`src/rtl/ps2_direction_decoder_if.sv`:
```
// PS/2 direction decoder bus: raw PS/2 pins in, decoded key state out.
// The master modport belongs to whatever drives the PS/2 pins and watches
// the results. The slave modport belongs to the decoder.
interface ps2_direction_decoder_if;
  logic       PS2Clock;
  logic       PS2Data;
  logic [3:0] Direction;
  logic [7:0] ScanCode;
  logic       CodeValid;
  logic       FrameError;

  modport master (
    output PS2Clock,
    output PS2Data,
    input  Direction,
    input  ScanCode,
    input  CodeValid,
    input  FrameError
  );

  modport slave (
    input  PS2Clock,
    input  PS2Data,
    output Direction,
    output ScanCode,
    output CodeValid,
    output FrameError
  );
endinterface

```
`src/rtl/ps2_direction_decoder.sv`:
```
// PS/2 keyboard receiver and arrow-key state decoder.
// Direction bits: bit0 Up, bit1 Down, bit2 Left, bit3 Right.
// Optional build macro PS2_WASD_EN adds W/A/S/D as aliases of the arrow keys
// in the non-extended map.
module ps2_direction_decoder #(
  parameter int TIMEOUT_CYCLES = 25000,
  parameter int SYNC_STAGES    = 2
) (
  input logic                    Clock,
  input logic                    Reset,
  ps2_direction_decoder_if.slave bus
);

  localparam int TW = $clog2(TIMEOUT_CYCLES + 1);
  localparam logic [TW-1:0] TO_LAST = TW'(TIMEOUT_CYCLES - 1);

  localparam logic [2:0] ST_IDLE   = 3'd0;
  localparam logic [2:0] ST_DATA   = 3'd1;
  localparam logic [2:0] ST_PARITY = 3'd2;
  localparam logic [2:0] ST_STOP   = 3'd3;
  localparam logic [2:0] ST_CHECK  = 3'd4;

  // Key lookup: returns {hit, one-hot direction mask}.
  function automatic logic [4:0] lookup(input logic [7:0] code, input logic ext);
    logic [4:0] r;
    r = 5'b0_0000;
    if (ext) begin
      case (code)
        8'h75:   r = 5'b1_0001;
        8'h72:   r = 5'b1_0010;
        8'h6B:   r = 5'b1_0100;
        8'h74:   r = 5'b1_1000;
        default: r = 5'b0_0000;
      endcase
    end else begin
`ifdef PS2_WASD_EN
      case (code)
        8'h1D:   r = 5'b1_0001;
        8'h1B:   r = 5'b1_0010;
        8'h1C:   r = 5'b1_0100;
        8'h23:   r = 5'b1_1000;
        default: r = 5'b0_0000;
      endcase
`else
      r = 5'b0_0000;
`endif
    end
    return r;
  endfunction

  logic [SYNC_STAGES-1:0] clk_sync_q, clk_sync_d;
  logic [SYNC_STAGES-1:0] data_sync_q, data_sync_d;
  logic                   clk_prev_q, clk_prev_d;
  logic [2:0]             state_q, state_d;
  logic [2:0]             bitcnt_q, bitcnt_d;
  logic [7:0]             shift_q, shift_d;
  logic                   parity_q, parity_d;
  logic [TW-1:0]          timeout_q, timeout_d;
  logic                   ext_q, ext_d;
  logic                   brk_q, brk_d;
  logic [3:0]             direction_q, direction_d;
  logic [7:0]             scan_q, scan_d;
  logic                   cv_q, cv_d;
  logic                   fe_q, fe_d;

  logic                   clk_cur_s;
  logic                   data_s;
  logic                   fall_s;
  logic                   in_frame_s;
  logic [4:0]             hit_s;

  assign clk_cur_s  = clk_sync_q[SYNC_STAGES-1];
  assign data_s     = data_sync_q[SYNC_STAGES-1];
  assign fall_s     = clk_prev_q & ~clk_cur_s;
  assign in_frame_s = (state_q == ST_DATA) || (state_q == ST_PARITY) ||
                      (state_q == ST_STOP);
  assign hit_s      = lookup(shift_q, ext_q);

  // Shift the raw pins through the synchroniser and keep the previous clock level.
  always_comb begin
    clk_sync_d  = {clk_sync_q[SYNC_STAGES-2:0], bus.PS2Clock};
    data_sync_d = {data_sync_q[SYNC_STAGES-2:0], bus.PS2Data};
    clk_prev_d  = clk_cur_s;
  end

  // Frame receiver, timeout, prefix tracking and direction decode.
  always_comb begin
    state_d     = state_q;
    bitcnt_d    = bitcnt_q;
    shift_d     = shift_q;
    parity_d    = parity_q;
    timeout_d   = timeout_q;
    ext_d       = ext_q;
    brk_d       = brk_q;
    direction_d = direction_q;
    scan_d      = scan_q;
    cv_d        = 1'b0;
    fe_d        = 1'b0;

    case (state_q)
      ST_IDLE: begin
        timeout_d = '0;
        if (fall_s && !data_s) begin
          state_d  = ST_DATA;
          bitcnt_d = 3'd0;
        end else begin
          state_d = ST_IDLE;
        end
      end
      ST_DATA: begin
        if (fall_s) begin
          timeout_d = '0;
          shift_d   = {data_s, shift_q[7:1]};
          if (bitcnt_q == 3'd7) begin
            state_d = ST_PARITY;
          end else begin
            bitcnt_d = bitcnt_q + 3'd1;
          end
        end else begin
          state_d = ST_DATA;
        end
      end
      ST_PARITY: begin
        if (fall_s) begin
          timeout_d = '0;
          parity_d  = data_s;
          state_d   = ST_STOP;
        end else begin
          state_d = ST_PARITY;
        end
      end
      ST_STOP: begin
        if (fall_s) begin
          // Outputs register on this edge so CodeValid is seen during CHECK.
          timeout_d = '0;
          state_d   = ST_CHECK;
          if (data_s && (^{shift_q, parity_q})) begin
            scan_d = shift_q;
            cv_d   = 1'b1;
            if (shift_q == 8'hE0) begin
              ext_d = 1'b1;
            end else if (shift_q == 8'hF0) begin
              brk_d = 1'b1;
            end else begin
              if (hit_s[4]) begin
                if (brk_q) begin
                  direction_d = direction_q & ~hit_s[3:0];
                end else begin
                  direction_d = direction_q | hit_s[3:0];
                end
              end else begin
                direction_d = direction_q;
              end
              ext_d = 1'b0;
              brk_d = 1'b0;
            end
          end else begin
            fe_d  = 1'b1;
            ext_d = 1'b0;
            brk_d = 1'b0;
          end
        end else begin
          state_d = ST_STOP;
        end
      end
      ST_CHECK: begin
        timeout_d = '0;
        state_d   = ST_IDLE;
      end
      default: begin
        timeout_d = '0;
        state_d   = ST_IDLE;
      end
    endcase

    // A stalled frame is abandoned; the decoded key state is left alone.
    if (in_frame_s && !fall_s) begin
      if (timeout_q == TO_LAST) begin
        state_d   = ST_IDLE;
        timeout_d = '0;
        fe_d      = 1'b1;
      end else begin
        timeout_d = timeout_q + TW'(1);
      end
    end else begin
      timeout_d = timeout_d;
    end
  end

  // State registers; the synchroniser presets to the idle-high pin level.
  always_ff @(posedge Clock or posedge Reset) begin
    if (Reset) begin
      clk_sync_q  <= '1;
      data_sync_q <= '1;
      clk_prev_q  <= 1'b1;
      state_q     <= ST_IDLE;
      bitcnt_q    <= 3'd0;
      shift_q     <= 8'h00;
      parity_q    <= 1'b0;
      timeout_q   <= '0;
      ext_q       <= 1'b0;
      brk_q       <= 1'b0;
      direction_q <= 4'b0000;
      scan_q      <= 8'h00;
      cv_q        <= 1'b0;
      fe_q        <= 1'b0;
    end else begin
      clk_sync_q  <= clk_sync_d;
      data_sync_q <= data_sync_d;
      clk_prev_q  <= clk_prev_d;
      state_q     <= state_d;
      bitcnt_q    <= bitcnt_d;
      shift_q     <= shift_d;
      parity_q    <= parity_d;
      timeout_q   <= timeout_d;
      ext_q       <= ext_d;
      brk_q       <= brk_d;
      direction_q <= direction_d;
      scan_q      <= scan_d;
      cv_q        <= cv_d;
      fe_q        <= fe_d;
    end
  end

  assign bus.Direction  = direction_q;
  assign bus.ScanCode   = scan_q;
  assign bus.CodeValid  = cv_q;
  assign bus.FrameError = fe_q;

endmodule

```
`src/flat_wrapper.sv`:
```
// flat-port wrapper written by rule: the top's interface ports become plain ports
module ps2_direction_decoder_flat 
#(
  parameter int TIMEOUT_CYCLES = 25000,
  parameter int SYNC_STAGES    = 2
)
  (Clock, Reset, bus_PS2Clock, bus_PS2Data, bus_Direction, bus_ScanCode, bus_CodeValid, bus_FrameError);
  ps2_direction_decoder_if bus_i ();
  input logic Clock;
  input logic Reset;
  input wire logic [$bits(bus_i.PS2Clock)-1:0] bus_PS2Clock;
  input wire logic [$bits(bus_i.PS2Data)-1:0] bus_PS2Data;
  output wire logic [$bits(bus_i.Direction)-1:0] bus_Direction;
  output wire logic [$bits(bus_i.ScanCode)-1:0] bus_ScanCode;
  output wire logic [$bits(bus_i.CodeValid)-1:0] bus_CodeValid;
  output wire logic [$bits(bus_i.FrameError)-1:0] bus_FrameError;
  assign bus_i.PS2Clock = bus_PS2Clock;
  assign bus_i.PS2Data = bus_PS2Data;
  assign bus_Direction = bus_i.Direction;
  assign bus_ScanCode = bus_i.ScanCode;
  assign bus_CodeValid = bus_i.CodeValid;
  assign bus_FrameError = bus_i.FrameError;
  ps2_direction_decoder #(.TIMEOUT_CYCLES(TIMEOUT_CYCLES), .SYNC_STAGES(SYNC_STAGES)) u_core (.Clock(Clock), .Reset(Reset), .bus(bus_i));
endmodule
```
`config.mk`:
```
export PLATFORM = asap7
export DESIGN_NAME = ps2_direction_decoder_flat
export DESIGN_NICKNAME = d
export VERILOG_FILES = /design/src/rtl/ps2_direction_decoder_if.sv /design/src/rtl/ps2_direction_decoder.sv /design/src/flat_wrapper.sv
export SDC_FILE = /design/constraint.sdc
export NUM_CORES = 1
export LEC_CHECK = 0
export BUFFER_PORTS_ARGS = -buffer_cell BUFx3_ASAP7_75t_R
export CORE_MARGIN = 3
export CORE_UTILIZATION = 40
export CORNER = TC
export CTS_CLUSTER_DIAMETER = 10
export CTS_CLUSTER_SIZE = 8
export DETAILED_ROUTE_END_ITERATION = 7
export GPL_TIMING_DRIVEN = 0
export PLACE_DENSITY = 0.58
export SYNTH_ARGS = -nofsm -noshare
export SYNTH_HDL_FRONTEND = slang
export SYNTH_SLANG_ARGS = --single-unit
```
`constraint.sdc`:
```
# times in ps, capacitances in fF
create_clock -name Clock -period 375 [get_ports Clock]
set_input_delay 18.75 -clock Clock [delete_from_list [all_inputs] [get_ports Clock]]
set_output_delay 18.75 -clock Clock [all_outputs]
set_load 5 [all_outputs]
```
==> out/metrics.cfg, run 1 <==
[run_status]
status = complete, no violations

[cts]
cts_tree = built
cts_made_buffers = 5
cts_resized = 0
cts_setup_buffers = 0
clk_path_buf_depth = 2
cts.sinks = 51
insertion_delay_ps = 60
cts_root_buffer = BUFx2
cts-htree-levels = 2
clkSlewWorstSetupHoldPaths_ps = 50

[logic_synthesis]
synthCells = 258
synth_common_cells = 51 x DFFASRHQNx1, 46 x INVx1, 23 x NAND2x1
synth.area.top_cells = DFFASRHQNx1 52%, OA21x2 6.0%, INVx1 5.4%
synth.most_common_cell = DFFASRHQNx1
syn_avg_cell_area_um2 = 0.145
yosys_warnings = 1
ys_seq_area_share_pct = 51.6
yosysTopAreaCellShare_pct = 51.6
syn-cell-area_um2 = 37.5
synthFlopType = DFFASRHQNx1
synth_cell_type_count = 26
ys_ff_latch = 51
yosysTopAreaCell = DFFASRHQNx1
async_flop_share_pct = 100

[critical_path]
crit_start = u_core.timeout_q[3]$_DFF_PP0_
path_class = flip-flop to flip-flop
worstPathArrival_ps = 404
reg2reg_from = u_core.timeout_q[3]$_DFF_PP0_
crit_fanout = 5
r2r-end = u_core.timeout_q[14]$_DFF_PP0_
worstSetupStartpointType = flip-flop
rr_worst_depth = 6
cp-end-kind = flip-flop
critPathRequiredTime_ps = 426
rrSetupSlack_ps = 22
cp-endpoint = u_core.timeout_q[14]$_DFF_PP0_

[final_layout]
regArea_um2 = 19.3
multi_input_area_um2 = 15.5
fin_nets = 347
fillers = 491
synthToLayoutAreaGrowth_pct = 19.5
antennaDiodeCount = 0
drive_above_1_share_pct = 27.6
stdcell_area_um2 = 44.8
final_util_pct = 50.8

[grt]
grt_first_pass_wirelength_mm = 1.09
overflow = 0
grtUsageTotal_pct = 3.35
grt_pass1_vias = 2224
grt_start_max_net_pins = 31

[power_and_ir_drop]
p_sw_uw = 254
power.share.sequential_pct = 36.0
swShare_pct = 41.9
clkPwrFrac_pct = 11.7
powerDensity_nw_per_um2 = 13500
intPower_uw = 352
p_leak_nw = 31.0
ir_drop_mv = 4.06
p_comb_share_pct = 52.3

[routing]
firstDrtPassIters = 2
wl_um = 662
viasPerCell = 5.99
vias = 2469
drc = 0
drt_iter0_drc = 84
drtAntennaViolNets = 0
wl_per_cell_um = 1.61

[timing]
period_minus_slack_ps = 353
tightest_slew_ps = 108
maxSlewHeadroom_pct = 66.3
rsz0062_at_grt = no
timing.final.crit_share_pct = 94.3
hold_viol_final = 0
skew_ps = 7.29
setup_viol = 0
fmax_mhz = 2830
tns_ps = 0
finalMaxSlewViolations = 0

[die]
die_y_um = 15.7
rows = 34
start_util_pct = 42.5
io_pins = 18
core-area_um2 = 88.2
dieArea_um2 = 246
die_w_um = 15.7

[worst_hold_path]
hold_class = input port to async pin

[placed_design]
placed_cell_area_um2 = 43.5
hpwl_um = 481
gp_congestion = 0.524
portBuffers = 17

[job]
drv_cap = 0

## placed cells by master (no fill, tap or decap)
master	n
AO21x1	12
OA21x2	22
OAI21x1	5
NOR2x1	4
AOI21x1	6
XNOR2x2	7
OR4x1	4
OR5x1	3
BUFx2	23
AND2x2	7
BUFx16f	1
AND5x1	1
AO32x1	3
XNOR2x1	1
OA211x2	6
BUFx3	17
AO22x1	1
DFFASRHQNx1	51
INVx3	2
XOR2x2	3
TIEHIx1	51
INVx4	1
INVx2	1
OAI22x1	1
OR2x2	5
AND4x1	10
AND3x1	17
INVx1	45
AOI211x1	1
NAND2x1	23
OR3x1	10
## stage by stage
step / worst slack (ps) / hold WS (ps) / power, mW / instances
final: 21.5 / 4.98 / 0.606 / 412
after detailed placement: 26.8 / 22.9 / 0.540 / 394
after global routing: 11.5 / 5.41 / 0.633 / 412
after floorplan: 42.1 / 8.37 / 0.487 / 308
after CTS: 21.5 / 5.30 / 0.611 / 412
after global placement: 27.5 / 22.9 / 0.537 / 393
## layer usage
layer	vias up	wire length (um)	GRT usage (%)	part of all wire, %
M1	974	-	-	-
M2	1394	297	8.46	45
M3	85	314	6.13	47
M4	16	40	1.05	6.0
M5	0	10	0.630	1.5
M6	0	0	0	0
M7	-	0	0	0
## logic make-up after synthesis
logic type | count (synthesis) | synth area share [%]
AND/OR/NAND/NOR | 84 | 20.5
AO/OA/AOI/OAI | 57 | 16.2
buffers and inverters | 54 | 6.92
flip-flops | 51 | 51.6
XOR/XNOR | 11 | 4.74
other | 1 | 0.117
## how the worst min path moves through the flow
stage | startpoint | to | slack, ps | cells past startpoint
after floorplan | bus_PS2Clock | u_core.clk_sync_q[0]$_DFF_PP1_ | 8 | 0
after global placement | bus_PS2Clock | u_core.clk_sync_q[0]$_DFF_PP1_ | 23 | 1
after detailed placement | bus_PS2Data | u_core.data_sync_q[0]$_DFF_PP1_ | 23 | 1
after CTS | Reset | u_core.bus.Direction[3]$_DFFE_PP0P_ | 5 | 4
after global routing | Reset | u_core.bus.Direction[2]$_DFFE_PP0P_ | 5 | 4
final | Reset | u_core.bus.Direction[3]$_DFFE_PP0P_ | 5 | 4
## worst max-delay path, stage by stage, from the launching register on
cell and delay, ps:
DFFASRHQNx1 80, OR5x1 67, OR5x1 67, OR4x1 54, OR3x1 40, XNOR2x1 14
AND2x2 21
## power by group through the flow
stage / logic, mW / registers [mW] / clock network [mW]
after floorplan: 0.268 / 0.219 / 0
after global placement: 0.314 / 0.223 / 0
after detailed placement: 0.317 / 0.223 / 0
after CTS: 0.319 / 0.218 / 0.0736
after global routing: 0.333 / 0.221 / 0.0781
final: 0.317 / 0.218 / 0.0711
## state kept, by name (all words and copies together), names as in the netlist
register and flops:
u_core.bus.CodeValid 1, u_core.state_q 3, u_core.brk_q 1, u_core.bus.ScanCode 8, u_core.clk_sync_q 2, u_core.bitcnt_q 3
u_core.shift_q 8, u_core.parity_q 1, u_core.ext_q 1, u_core.bus.FrameError 1, u_core.clk_prev_q 1, u_core.bus.Direction 4
u_core.timeout_q 15, u_core.data_sync_q 2
## what timing repair did
action / in CTS / in global routing
endpoints found under the hold margin: 23 / 0
setup endpoints to repair: 0 / 0
hold buffers: 10 / 0
## layout make-up
class / count / area share [%]
flip-flops and latches: 51 / 43.1
multi-input cells: 152 / 34.6
plain buffers: 8 / 1.30
clock inverters: 3 / 0.520
clock buffers: 5 / 0.813
inverters: 46 / 4.52
tie cells: 51 / 4.98
repair buffers: 28 / 5.66
well taps: 68 / 4.42
Note: power is estimated with default switching activity, not from simulation.
==> run 2: changes to the inputs <==
--- a/config.mk
+++ b/config.mk
@@ -6,7 +6,7 @@
 export NUM_CORES = 1
 export LEC_CHECK = 0
 export BUFFER_PORTS_ARGS = -buffer_cell BUFx3_ASAP7_75t_R
-export CORE_MARGIN = 3
+export CORE_MARGIN = 2.5
 export CORE_UTILIZATION = 40
 export CORNER = TC
 export CTS_CLUSTER_DIAMETER = 10
==> run 2 against run 1 <==
Effect of this change:
- register-to-register slack worse by 4 ps
- sequential share of layout area decreased by 0.24 points
- wire length down 2.4%
- clock skew decreased by 1.4 ps
- design area up 0.55%
- power increased by 2.1%
- global-route usage is 0.48 points higher
- highest routed layer unchanged
- non-clock buffer count stayed put
==> out/metrics.cfg, run 2 (same netlist as run 1, synthesis figures left out) <==
[critical_path]
critPathRequiredTime_ps = 417
cp_cell_sequence = OR5x1, OR5x1, OR4x1, OR3x1, XNOR2x1, AND2x2
rrSetupSlack_ps = 18
crit_fanout = 5
cpMostUsedCell = OR5x1
path_class = flip-flop to flip-flop
cp_slowest_cell = DFFASRHQNx1
reg2reg_from = u_core.timeout_q[1]$_DFF_PP0_
critPathMaxStageDelay_ps = 81
cp-end-kind = flip-flop
worstSetupStartpointType = flip-flop
worstPathArrival_ps = 399
rr_worst_depth = 6
r2r-end = u_core.timeout_q[14]$_DFF_PP0_

[power_and_ir_drop]
swShare_pct = 40.4
powerDensity_nw_per_um2 = 13700
p_sw_uw = 250
clkPwrFrac_pct = 13.4
intPower_uw = 369
ir_drop_mv = 4.44
p_comb_share_pct = 51.4
p_leak_nw = 31.3
power.share.sequential_pct = 35.3
total_power_uw = 619

[cts]
cts_made_buffers = 5
cts-htree-levels = 2
cts.sinks = 51
clk_path_buf_depth = 2
cts_tree = built
insertion_delay_ps = 57
clkSlewWorstSetupHoldPaths_ps = 44
cts_root_buffer = BUFx2

[final_layout]
fillers = 503
layoutNonFillerInstCount = 414
most-common-layout-cells = 51 x DFFASRHQNx1, 51 x TIEHIx1, 45 x INVx1
multi_input_area_um2 = 15.5
largest_reg_flops = 15
drive_above_1_share_pct = 27.6
regArea_um2 = 19.3
top_register = u_core.timeout_q
synthToLayoutAreaGrowth_pct = 20.2
fin_nets = 347
antennaDiodeCount = 0

[die]
start_util_pct = 41.3
die_w_um = 14.7
core-area_um2 = 90.8
io_pins = 18
dieArea_um2 = 216
die_y_um = 14.7
rows = 35

[placed_design]
gp_congestion = 0.534
portBuffers = 17
place_inst = 396
hpwl_um = 475

[routing]
wl_per_cell_um = 1.56
drc = 0
drt_iter0_drc = 75
firstDrtPassIters = 3
vias = 2468
viasPerCell = 5.96
wl_um = 646
drtAntennaViolNets = 0

[timing]
tns_ps = 0
fmax_mhz = 2800
setup_viol = 0
rsz0062_at_grt = no
period_minus_slack_ps = 357
skew_ps = 5.90
finalMaxSlewViolations = 0
hold_viol_final = 0
maxSlewHeadroom_pct = 65.6
whs_ps = 5.14
timing.final.crit_share_pct = 95.3
tightest_slew_ps = 110

[worst_hold_path]
hold_class = input port to async pin

[job]
drv_cap = 0

[grt]
grtUsageTotal_pct = 3.83
overflow = 0
grt_first_pass_wirelength_mm = 1.09
grt_pass1_vias = 2200
grt_start_max_net_pins = 31

[run_status]
status = complete, no violations

-- run 2: cell count changes in the layout (fill, tap and decap cells not counted) --
cell / delta
INVx3: -2
INVx4: -1
BUFx2: +1
BUFx8: +2
-- run 2: timing repair --
action	CTS	global route
setup buffers	0	0
setup endpoints to repair	0	0
gates resized for setup	0	0
hold buffers	8	2
hold endpoints to repair	23	2
-- run 2: worst max-delay path by stage --
stage,to,startpoint,cells after the start
2_1_floorplan,u_core.timeout_q[14]$_DFF_PP0_,u_core.timeout_q[0]$_DFF_PP0_,6
3_3_place_gp,u_core.timeout_q[14]$_DFF_PP0_,u_core.timeout_q[3]$_DFF_PP0_,6
3_5_place_dp,u_core.timeout_q[14]$_DFF_PP0_,u_core.timeout_q[3]$_DFF_PP0_,6
4_1_cts,u_core.timeout_q[14]$_DFF_PP0_,u_core.timeout_q[1]$_DFF_PP0_,6
5_1_grt,u_core.timeout_q[14]$_DFF_PP0_,u_core.timeout_q[1]$_DFF_PP0_,6
6_report,u_core.timeout_q[14]$_DFF_PP0_,u_core.timeout_q[1]$_DFF_PP0_,6
-- run 2: power by group through the flow --
stage | Combinational [mW] | Clock, mW | Sequential (mW)
6_report | 0.318 | 0.0828 | 0.218
2_1_floorplan | 0.268 | 0 | 0.219
3_5_place_dp | 0.317 | 0 | 0.223
3_3_place_gp | 0.313 | 0 | 0.223
4_1_cts | 0.319 | 0.0851 | 0.218
5_1_grt | 0.332 | 0.0900 | 0.221
-- run 2: worst max-delay path, delay by kind of cell (launching register included) --
kind / cells / cell delay (ps)
XOR/XNOR: 1 / 14
flip-flops: 1 / 81
AND/OR/NAND/NOR: 5 / 245
-- run 2: cell type report --
class	instances	share of cell area, %
repair buffers	28	5.63
well taps	70	4.53
plain buffers	8	1.29
tie cells	51	4.95
inverters	46	4.50
clock buffers	8	1.75
flip-flops and latches	51	42.9
multi-input cells	152	34.5
-- run 2: routing by layer --
layer	up-vias	global-route usage, %	routed length, um
M7	-	0	0
M6	0	0	0
M5	0	0.790	9
M4	14	1.40	42
M3	91	7.15	314
M2	1388	9.30	279
M1	975	-	-
-- run 2: through the flow --
step                      setup WS (ps)  area, um2  utilization, %
after floorplan                    42.1       39.7               -
after global placement             27.9       43.2            47.6
after detailed placement           26.7       43.6            47.9
after CTS                          19.8       44.9            49.5
after global routing               9.17       45.1            49.6
final                              17.6       45.1            49.6
